**config.mk**
```make
export PLATFORM = ihp-sg13g2
export DESIGN_NAME = operand_normalizer_flat
export DESIGN_NICKNAME = d
export VERILOG_FILES = /design/src/rtl/operand_normalizer_pkg.sv /design/src/rtl/operand_normalizer_if.sv /design/src/rtl/operand_normalizer_lod.sv /design/src/rtl/operand_normalizer.sv /design/src/flat_wrapper.sv
export SDC_FILE = /design/constraint.sdc
export NUM_CORES = 1
export LEC_CHECK = 0
export ABC_AREA = 1
export BUFFER_PORTS_ARGS = -buffer_cell sg13g2_buf_2
export CORE_AREA = 25 25 88 91
export CTS_BUF_LIST = sg13g2_buf_16
export DETAILED_ROUTE_END_ITERATION = 16
export DIE_AREA = 0 0 113 116
export PLACE_DENSITY = 0.77
export SETUP_SLACK_MARGIN = 0.3
export SLEW_MARGIN = 20
export SYNTH_ARGS = -nofsm -noshare
export SYNTH_HDL_FRONTEND = slang
export SYNTH_SLANG_ARGS = --single-unit
```
**constraint.sdc**
```tcl
create_clock -name clk -period 1.2 [get_ports clk]
set_input_delay 0.24 -clock clk [delete_from_list [all_inputs] [get_ports clk]]
set_output_delay 0.24 -clock clk [all_outputs]
set_load 0.03 [all_outputs]
```
**src/rtl/operand_normalizer_pkg.sv**
```systemverilog
// Shared definitions for the normalizer / shifter / multiplier slice:
// default operand and mantissa widths, the shift-amount width derivation,
// and the packed result record passed between the datapath blocks.
package norm_pkg;

    localparam int unsigned DEF_WIDTH = 8;
    localparam int unsigned DEF_K     = 4;

    // Width needed to hold a bit index of a WIDTH-bit operand.
    function automatic int unsigned shw_of(input int unsigned width);
        return (width < 2) ? 1 : $clog2(width);
    endfunction

    localparam int unsigned DEF_SHW = shw_of(DEF_WIDTH);

    typedef struct packed {
        logic [DEF_K-1:0]   mant;
        logic [DEF_SHW-1:0] shift;
        logic               zero;
    } norm_result_t;

endpackage

```
**src/rtl/operand_normalizer_if.sv**
```systemverilog
// Operand-in / result-out handshake bundle for operand_normalizer.
// slave  : the normalizer side (accepts operands, produces results).
// master : the producer/consumer side that drives operands and out_ready.
interface operand_normalizer_if #(
    parameter int unsigned WIDTH = norm_pkg::DEF_WIDTH,
    parameter int unsigned K     = norm_pkg::DEF_K,
    parameter int unsigned SHW   = norm_pkg::shw_of(WIDTH)
);

    logic             in_valid;
    logic             in_ready;
    logic [WIDTH-1:0] in_data;

    logic             out_valid;
    logic             out_ready;
    logic [K-1:0]     out_mant;
    logic [SHW-1:0]   out_shift;
    logic             out_zero;

    modport master (
        output in_valid,
        output in_data,
        input  in_ready,
        input  out_valid,
        output out_ready,
        input  out_mant,
        input  out_shift,
        input  out_zero
    );

    modport slave (
        input  in_valid,
        input  in_data,
        output in_ready,
        output out_valid,
        input  out_ready,
        output out_mant,
        output out_shift,
        output out_zero
    );

endinterface

```
**src/rtl/operand_normalizer_lod.sv**
```systemverilog
// Combinational leading-one detector: index of the most significant set bit
// of data, plus a flag for an all-zero operand (index reads 0 in that case).
module lod_priority #(
    parameter int unsigned WIDTH = norm_pkg::DEF_WIDTH,
    parameter int unsigned SHW   = norm_pkg::shw_of(WIDTH)
) (
    input  logic [WIDTH-1:0] data,
    output logic [SHW-1:0]   lead,
    output logic             zero
);

    // Scan upward so the highest set bit is the last one to claim lead.
    always_comb begin
        lead = '0;
        for (int unsigned i = 0; i < WIDTH; i++) begin
            if (data[i]) begin
                lead = SHW'(i);
            end
        end
        zero = ~|data;
    end

endmodule

```
**src/rtl/operand_normalizer.sv**
```systemverilog
// Two-stage leading-one normalizer. Stage 1 registers the operand with its
// leading-one index; stage 2 truncates to a K-bit mantissa aligned at that
// leading one, forces the LSB when bits were dropped, and reports the right
// shift so a downstream shifter can restore the magnitude.
module operand_normalizer
    import norm_pkg::*;
#(
    parameter int unsigned WIDTH = DEF_WIDTH,
    parameter int unsigned K     = DEF_K
) (
    input  logic                 clk,
    input  logic                 rst_n,
    operand_normalizer_if.slave  bus
);

    localparam int unsigned SHW = shw_of(WIDTH);

    // Whole pipeline advances together; a stalled output freezes stage 1 too.
    logic             en;

    logic [SHW-1:0]   lod_lead;
    logic             lod_zero;

    logic             s1_valid;
    logic [WIDTH-1:0] s1_data;
    logic [SHW-1:0]   s1_lead;
    logic             s1_zero;

    logic [K-1:0]     s2_mant;
    logic [SHW-1:0]   s2_shift;

    logic             out_valid_q;
    logic [K-1:0]     out_mant_q;
    logic [SHW-1:0]   out_shift_q;
    logic             out_zero_q;

    assign en           = !out_valid_q || bus.out_ready;
    assign bus.in_ready = en;

    assign bus.out_valid = out_valid_q;
    assign bus.out_mant  = out_mant_q;
    assign bus.out_shift = out_shift_q;
    assign bus.out_zero  = out_zero_q;

    lod_priority #(
        .WIDTH (WIDTH),
        .SHW   (SHW)
    ) u_lod (
        .data (bus.in_data),
        .lead (lod_lead),
        .zero (lod_zero)
    );

    // Stage 1: capture operand, leading-one index and zero flag.
    always_ff @(posedge clk or negedge rst_n) begin
        if (!rst_n) begin
            s1_valid <= 1'b0;
            s1_data  <= '0;
            s1_lead  <= '0;
            s1_zero  <= 1'b0;
        end else if (en) begin
            s1_valid <= bus.in_valid;
            s1_data  <= bus.in_data;
            s1_lead  <= lod_lead;
            s1_zero  <= lod_zero;
        end
    end

    // Stage 2 datapath: shift amount, mantissa window and LSB forcing.
    always_comb begin
        s2_shift = '0;
        s2_mant  = s1_data[K-1:0];
        if (int'(s1_lead) > int'(K) - 1) begin
            s2_shift   = s1_lead - SHW'(K - 1);
            s2_mant    = K'(s1_data >> s2_shift);
            s2_mant[0] = 1'b1;
        end
    end

    // Stage 2: output registers, held while the consumer stalls.
    always_ff @(posedge clk or negedge rst_n) begin
        if (!rst_n) begin
            out_valid_q <= 1'b0;
            out_mant_q  <= '0;
            out_shift_q <= '0;
            out_zero_q  <= 1'b0;
        end else if (en) begin
            out_valid_q <= s1_valid;
            out_mant_q  <= s2_mant;
            out_shift_q <= s2_shift;
            out_zero_q  <= s1_zero;
        end
    end

endmodule

```
**src/flat_wrapper.sv**
```systemverilog
// flat-port wrapper written by rule: the top's interface ports become plain ports
module operand_normalizer_flat import norm_pkg::*;
#(
    parameter int unsigned WIDTH = DEF_WIDTH,
    parameter int unsigned K     = DEF_K
)
  (clk, rst_n, bus_in_valid, bus_in_data, bus_in_ready, bus_out_valid, bus_out_ready, bus_out_mant, bus_out_shift, bus_out_zero);
  operand_normalizer_if #(.WIDTH(WIDTH), .K(K)) bus_i ();
  input  logic clk;
  input  logic rst_n;
  input wire logic [$bits(bus_i.in_valid)-1:0] bus_in_valid;
  input wire logic [$bits(bus_i.in_data)-1:0] bus_in_data;
  output wire logic [$bits(bus_i.in_ready)-1:0] bus_in_ready;
  output wire logic [$bits(bus_i.out_valid)-1:0] bus_out_valid;
  input wire logic [$bits(bus_i.out_ready)-1:0] bus_out_ready;
  output wire logic [$bits(bus_i.out_mant)-1:0] bus_out_mant;
  output wire logic [$bits(bus_i.out_shift)-1:0] bus_out_shift;
  output wire logic [$bits(bus_i.out_zero)-1:0] bus_out_zero;
  assign bus_i.in_valid = bus_in_valid;
  assign bus_i.in_data = bus_in_data;
  assign bus_in_ready = bus_i.in_ready;
  assign bus_out_valid = bus_i.out_valid;
  assign bus_i.out_ready = bus_out_ready;
  assign bus_out_mant = bus_i.out_mant;
  assign bus_out_shift = bus_i.out_shift;
  assign bus_out_zero = bus_i.out_zero;
  operand_normalizer #(.WIDTH(WIDTH), .K(K)) u_core (.clk(clk), .rst_n(rst_n), .bus(bus_i));
endmodule
```
==> run metrics, run 1 <==
fin crit period 0.869 ns; Lkg Pwr 110 nW; worst setup margin 0.331 ns; gr ovfl total 0; FF+latch count, synth 22; row count 17; remaining antenna violation count 0; initial core utilization 51.2%; syn_area_per_cell 16.5 um^2; Yosys warnings 1; drt total wl 3990 um; DR WL Metal3 1560 um; top_reg_cell synth dfrbpq_1; placed cell area 2200 um^2; Post-Place Worst Slack 0.159 ns; WL Metal4 84 um; Post-Route Skew 0.000944 ns; top routing layer in use Metal4; drc violations 0; largest area contributor in the netlist dfrbpq_1; vias per inst 5.82; Antenna diodes 0; largest net degree at the start of global routing 9; final setup violating endpoints 0; fmax 1.15 GHz; RSZ-0062 raised after global routing true; Yosys cell types 24; CTS tree built; Iter 0 DRT Violations 89; CP Capture Type primary output; Fin. Hold Viols 0; hold_buf cts 0; global-route wire length before repair 6510 um; VDD IR max 7460 uV; Post-Syn Nets 136; Slew Limit Fails 0; H-tree levels 2; Max Cap Violations 0; Worst-path clk slew 0.02 ns; initial antenna violation count 0; worst-margin pin slew 0.175 ns; CP required 0.96 ns; Clock Tree Root buf_16; Slew headroom 93.0%; area grow syn2layout 22.8%; post-route cell area 2520 um^2; Mapped Cells 124; CP arrival 0.63 ns; die height 116 um; PortBufs 21; synth top area cells dfrbpq_1 53%, nand2_1 9.2%, a21oi_1 5.3%; CTS Buffer Depth 2; Die ar. 13100 um^2; wire per inst 24.2 um; share of cells above drive strength 1 23.0%; pins over their fanout limit 0; status completed; most common cell in the synthesized netlist nand2_1; GP Congestion 0.477; clock sinks 22; worst-path fanout max 4; number of global-route vias before repair 945; top-area cell type share of the netlist area 52.5%; drt first pass iters 4; Power Dens Cells 943 nW/um^2; Vias 961; Tap Cells 0; Post-synth top cells 26 x nand2_1, 22 x dfrbpq_1, 12 x a21oi_1, 12 x inv_1, 11 x nor2_1; total track usage 4.63%; Metal2 wire length 2340 um; Core ar. 4010 um^2; worst hold path type input pin to flop; final net count 177; Final Cycle Share 72.4%; total CTS buffers 5; critical path class input pin to primary output; crit start category input pin; I/O pins 22; later-pin clock latency in the skew report 0.13 ns; sequential fraction of the synthesis area 52.5%; Die W 113 um; dpl hpwl 3030 um; cell area after synthesis 2050 um^2; Setup TNS 0 ns
flip-flops by register name (all words and copies together) (netlist names):
signal and flops:
u_core.bus.out_mant 4, u_core.bus.out_zero 1, u_core.bus.out_shift 3, u_core.s1_data 8
u_core.bus.out_valid 1, u_core.s1_valid 1, u_core.s1_lead 3, u_core.s1_zero 1
metrics by stage:
stage	hold slack (ns)	util [%]	power, mW	std cells
global placement	0.280	54.9	1.51	151
finish	0.284	62.9	2.38	165
global route	0.289	62.9	2.48	165
detailed placement	0.282	54.9	1.52	151
floorplan	0.267	-	1.42	124
CTS	0.278	61.6	2.37	161
logic make-up after synthesis:
group	after synthesis	share of synthesized area [%]
flops	22	52.5
buf+inv	19	10.9
xor+xnor	2	1.41
simple gates	54	21.5
mux	2	1.77
compound gates	25	11.9
final cells by class:
type                    count  area (um^2)
clock buffers               5          227
clock inverters             2         10.9
fillers                   217         1490
inverters                  14          103
multi-input cells          83          751
flip-flops and latches     22         1080
repair buffers             39          347
final timing paths:
kind	start	to	slack, ns	cells past startpoint
min in group asynchronous	rst_n	u_core.bus.out_valid	0.33	1
max in group asynchronous	rst_n	u_core.bus.out_mant[2]	0.62	2
worst min register to register	u_core.bus.out_mant[1]	u_core.bus.out_mant[1]	0.29	2
worst max-delay path	bus_out_ready	bus_in_ready	0.33	4
worst min-delay path	bus_in_valid	u_core.s1_valid	0.28	3
worst max register to register	u_core.bus.out_valid	u_core.bus.out_shift[1]	0.35	6
power breakdown:
part	internal [mW]	total [mW]	switching, mW
Sequential	1.12	1.16	0.0417
Combinational	0.145	0.376	0.231
Clock	0.611	0.839	0.228
Total	1.88	2.38	0.500
worst max-delay path, stage by stage:
cell,delay [ns]
buf_2,0.06
nand2b_2,0.12
buf_1,0.09
buf_2,0.11
repair_timing:
| action | CTS | global route |
|---|---|---|
| hold endpoints to repair | 0 | 0 |
| resized for setup | 1 | 2 |
| setup endpoints to repair | 7 | 9 |
| setup buffers | 3 | 4 |
| pin swaps | 0 | 1 |
routing by layer:
layer   global-route usage [%]  up-vias
Metal5                       0        -
Metal4                       0        0
Metal3                    6.16       26
Metal2                    13.1      432
Metal1                       -      503
placed cells by master (no fill, tap or decap), drive strengths merged:
master,count
nand3,6
a21o,3
o21ai,8
inv,16
buf,44
nor2b,1
nand3b,1
xor2,1
dfrbpq,22
nor2,12
mux2,2
a21oi,13
xnor2,1
nand2,26
nor3,5
a22oi,1
nand2b,3
Power figures use the tool's default switching activity.
==> run 2: changes to the inputs <==
Clock period 1.2 ns to 0.8 ns, I/O delays scaled along.
==> run metrics, run 2 (synthesized netlist as in run 1, its figures left out) <==
worst-margin pin slew 0.177 ns; drt total wl 5290 um; Power Dens Cells 1280 nW/um^2; crit start category flop; Cells after DPL 158; die height 116 um; global-route wire length before repair 6980 um; final setup violating endpoints 2; share of cells above drive strength 1 44.1%; final std cells w/o fill 179; gr ovfl total 0; clock sinks 22; CTS tree built; Die W 113 um; Vias 1132; PortBufs 21; total CTS buffers 5; largest net degree at the start of global routing 9; dpl hpwl 2980 um; number of global-route vias before repair 1045; RSZ-0062 raised after global routing true; area grow syn2layout 53.9%; Antenna diodes 0; switch share 21.9%; vias per inst 6.32; commonest non-fill, non-tap cell in the layout buf_8; VDD IR max 6720 uV; critical path class flop to flop; Core ar. 4010 um^2; total internal power 3.15 mW; highest-count cells in the layout ignoring fill and taps 22 x buf_8, 17 x nand2_1, 14 x buf_1; Max Cap Violations 0; CP arrival 0.84 ns; combinational power share 24.0%; largest reg by FF count u_core.s1_data; drt first pass iters 5; initial antenna violation count 0; status finished with violations; clock share of power 31.4%; initial core utilization 51.2%; Post-Place Worst Slack -0.0366 ns; Slew headroom 93.0%; failing checks setup timing; Die ar. 13100 um^2; GP Congestion 0.495; total track usage 4.96%; worst-path fanout max 4; Fill cells 143; Slew Limit Fails 0; area taken by flip-flops and latches 1090 um^2; I/O pins 22; Lkg Pwr 94.0 nW; CP required 0.81 ns; sequential power share 44.6%; H-tree levels 2; Post-Route Skew 0.00228 ns; final net count 191; wire per inst 29.5 um; Clock Tree Root buf_16; fin crit period 0.826 ns; Tap Cells 0; drc violations 0; max reg flops 8; CTS Buffer Depth 2; fmax 1.21 GHz; net load switching power 0.883 mW; remaining antenna violation count 0; worst hold path type input pin to flop; Iter 0 DRT Violations 140; Worst-path clk slew 0.02 ns; row count 17; worst setup margin -0.0260 ns; Fin. Hold Viols 0; area of the multi-input gates 829 um^2; Final Cycle Share 103%; pins over their fanout limit 0; hold_ws 0.198 ns; hold_buf cts 0; CP Capture Type flop; later-pin clock latency in the skew report 0.13 ns
run 2: cell types whose count changed in the layout (fill, tap and decap cells not counted), moves of 3 or more:
cell      previous run  this run
a21oi_1             12         7
a21oi_2              1         6
buf_16               5         8
nand2_1             26        17
nor2_1              11         8
dfrbpq_2             2         9
nor2_2               1         4
dfrbpq_1            20        13
buf_2               22        13
buf_8                1        22
nand2_2              0         9
run 2: worst paths after layout:
| check | from | end | slack [ns] | depth (start not counted) |
|---|---|---|---|---|
| max reg2reg | u_core.bus.out_valid | u_core.bus.out_mant[3] | -0.03 | 6 |
| min in group asynchronous | rst_n | u_core.bus.out_zero | 0.26 | 1 |
| max in group asynchronous | rst_n | u_core.bus.out_shift[0] | 0.35 | 2 |
| max | u_core.bus.out_valid | u_core.bus.out_mant[3] | -0.03 | 6 |
| min reg2reg | u_core.s1_valid | u_core.bus.out_valid | 0.31 | 2 |
| min | bus_in_valid | u_core.s1_valid | 0.20 | 3 |
run 2: layout make-up:
type / count / share of cell area [%]
Clock buffer: 5 / 7.18
Clock inverter: 2 / 0.345
Inverter: 14 / 3.45
Multi-Input combinational cell: 83 / 26.2
Sequential cell: 22 / 34.6
Timing Repair Buffer: 53 / 28.1
run 2: metrics by stage:
step,setup TNS (ns),area [um^2],power (mW),utilization [%]
final,-0.0415,3160,4.03,78.8
after global routing,-0.283,3160,4.16,78.8
after CTS,0,2850,3.83,71.2
after detailed placement,-0.120,2300,2.31,57.3
after global placement,-0.0230,2300,2.30,57.3
after floorplan,0,2100,2.16,-
run 2: worst max-delay path, stage by stage (launching register included):
cell	delay, ns
dfrbpq_2	0.20
nand2b_2	0.09
buf_8	0.11
buf_8	0.08
o21ai_1	0.06
a21oi_1	0.08
a21oi_2	0.08
run 2: metal layers:
| metal | track usage, % | wire (um) |
|---|---|---|
| Metal5 | 0 | 0 |
| Metal4 | 0 | 391 |
| Metal3 | 7.03 | 1980 |
| Metal2 | 13.5 | 2920 |
run 2: what timing repair did:
action	4_1_cts	5_1_grt
setup endpoints to repair	32	32
pin swaps	10	5
gates resized for setup	40	32
setup buffers	6	8
run 2: power by group through the flow:
stage               clock (mW)  sequential, mW  combinational (mW)
detailed placement           0            1.76               0.548
finish                    1.27            1.80               0.967
floorplan                    0            1.83               0.326
CTS                       1.27            1.79               0.777
global placement             0            1.76               0.536
global route              1.32            1.81                1.03
==> run 3: changes to the inputs <==
Settings changed: TNS_END_PERCENT set to 20.
==> run metrics, run 3 (synthesized netlist as in run 1, its figures left out) <==
pins over their fanout limit 0; switch share 21.4%; Slew Limit Fails 0; Clock Tree Root buf_16; largest reg by FF count u_core.s1_data; placed cell area 2340 um^2; I/O pins 22; Vias 1028; CP Cell Sequence nand2b_2, buf_8, buf_8, o21ai_1, a21oi_1, nand2_1, nand2_1; hold_ws 0.196 ns; final net count 184; drt total wl 4610 um; wire per inst 26.6 um; initial core utilization 51.2%; sequential power share 46.0%; Slowest-stage cell, CP dfrbpq_2; highest-count cells in the layout ignoring fill and taps 20 x nand2_1, 17 x dfrbpq_1, 14 x buf_2; Iter 0 DRT Violations 112; PortBufs 21; drt first pass iters 4; GP Congestion 0.479; Power Dens Cells 1330 nW/um^2; total internal power 3.03 mW; Setup TNS 0 ns; Core ar. 4010 um^2; Slew headroom 93.8%; total CTS buffers 5; CP arrival 0.78 ns; remaining antenna violation count 0; Fin. Hold Viols 0; fmax 1.31 GHz; Fill cells 172; Min-Delay Path Depth 3; global-route wire length before repair 6900 um; largest net degree at the start of global routing 9; critical path class flop to flop; CTS Buffer Depth 2; WL Metal4 137 um; Tap Cells 0; fin crit period 0.764 ns; Worst-path clk slew 0.02 ns; H-tree levels 2; Die ar. 13100 um^2; combinational power share 21.2%; Reg2Reg Depth 7; status completed; DR WL Metal3 1730 um; vias per inst 5.94; CP Capture Type flop; dpl hpwl 3220 um; later-pin clock latency in the skew report 0.13 ns; RSZ-0062 raised after global routing true; gr ovfl total 0; worst-path fanout max 5; Max Cap Violations 0; critical path's largest stage delay 0.19 ns; die height 116 um; commonest non-fill, non-tap cell in the layout nand2_1; area grow syn2layout 41.1%; Metal2 wire length 2730 um; clock sinks 22; final setup violating endpoints 0; row count 17; worst hold path type input pin to flop; clock share of power 32.8%; VDD IR max 15200 uV; Post-Route Skew 0.00282 ns; post-layout util 72.2%; initial antenna violation count 0; CP required 0.82 ns; Die W 113 um; worst-margin pin slew 0.156 ns; net load switching power 0.824 mW; Lkg Pwr 101 nW; crit start category flop; total track usage 4.88%; Final Cycle Share 95.5%; post-route cell area 2900 um^2; max reg flops 8; share of cells above drive strength 1 34.7%; number of global-route vias before repair 1036; CTS tree built; drc violations 0; Antenna diodes 0
==> run 3: critical path: cells and delay by family (launching register included) <==
family          cells  cell delay [ns]
buf+inv             2             0.16
simple gates        3             0.17
compound gates      2             0.14
flops               1             0.19
==> run 3: what timing repair did <==
item                                    4_1_cts  5_1_grt
hold buffers                                  0        0
endpoints found under the hold margin         0        0
pin swaps                                     3        8
gates cloned                                  0        0
setup buffers                                 4        0
endpoints found under the setup margin       32       39
resized for setup                            15       26
==> run 3: power by group through the flow <==
stage                     combinational [mW]  clock (mW)  sequential, mW
final                                  0.819        1.26            1.78
after global routing                   0.878        1.33            1.79
after CTS                              0.675        1.28            1.74
after detailed placement               0.589           0            1.75
after global placement                 0.572           0            1.75
after floorplan                        0.319           0            1.83
==> run 3: per-stage QoR <==
step	setup WS, ns	total power [mW]	cells
2_1_floorplan	0.103	2.15	124
3_3_place_gp	-0.0347	2.32	161
3_5_place_dp	-0.0597	2.34	161
4_1_cts	0.0437	3.70	173
5_1_grt	-0.00714	4.00	173
6_report	0.0357	3.86	173
==> run 3: final timing paths <==
check | start | endpoint | slack, ns
max | u_core.bus.out_valid | u_core.bus.out_mant[1] | 0.04
min | bus_in_valid | u_core.s1_valid | 0.20
max reg2reg | u_core.bus.out_valid | u_core.bus.out_mant[1] | 0.04
min reg2reg | u_core.s1_data[0] | u_core.s1_data[0] | 0.30
max in group asynchronous | rst_n | u_core.s1_data[4] | 0.35
min in group asynchronous | rst_n | u_core.bus.out_mant[0] | 0.28
==> run 3: per-layer routing <==
layer | global-route usage, % | up-vias | share of wire (%)
Metal4 | 0.141 | 0 | 3.0
Metal1 | - | 524 | -
Metal3 | 6.97 | 27 | 38
Metal5 | 0 | - | 0
Metal2 | 13.0 | 477 | 59
==> run 3: cell type report <==
class	instances	area (um^2)	share of cell area (%)
flip-flops and latches	22	1090	37.5
multi-input cells	83	784	27.1
repair buffers	46	677	23.4
clock buffers	5	227	7.83
inverters	14	105	3.63
clock inverters	3	16.3	0.564
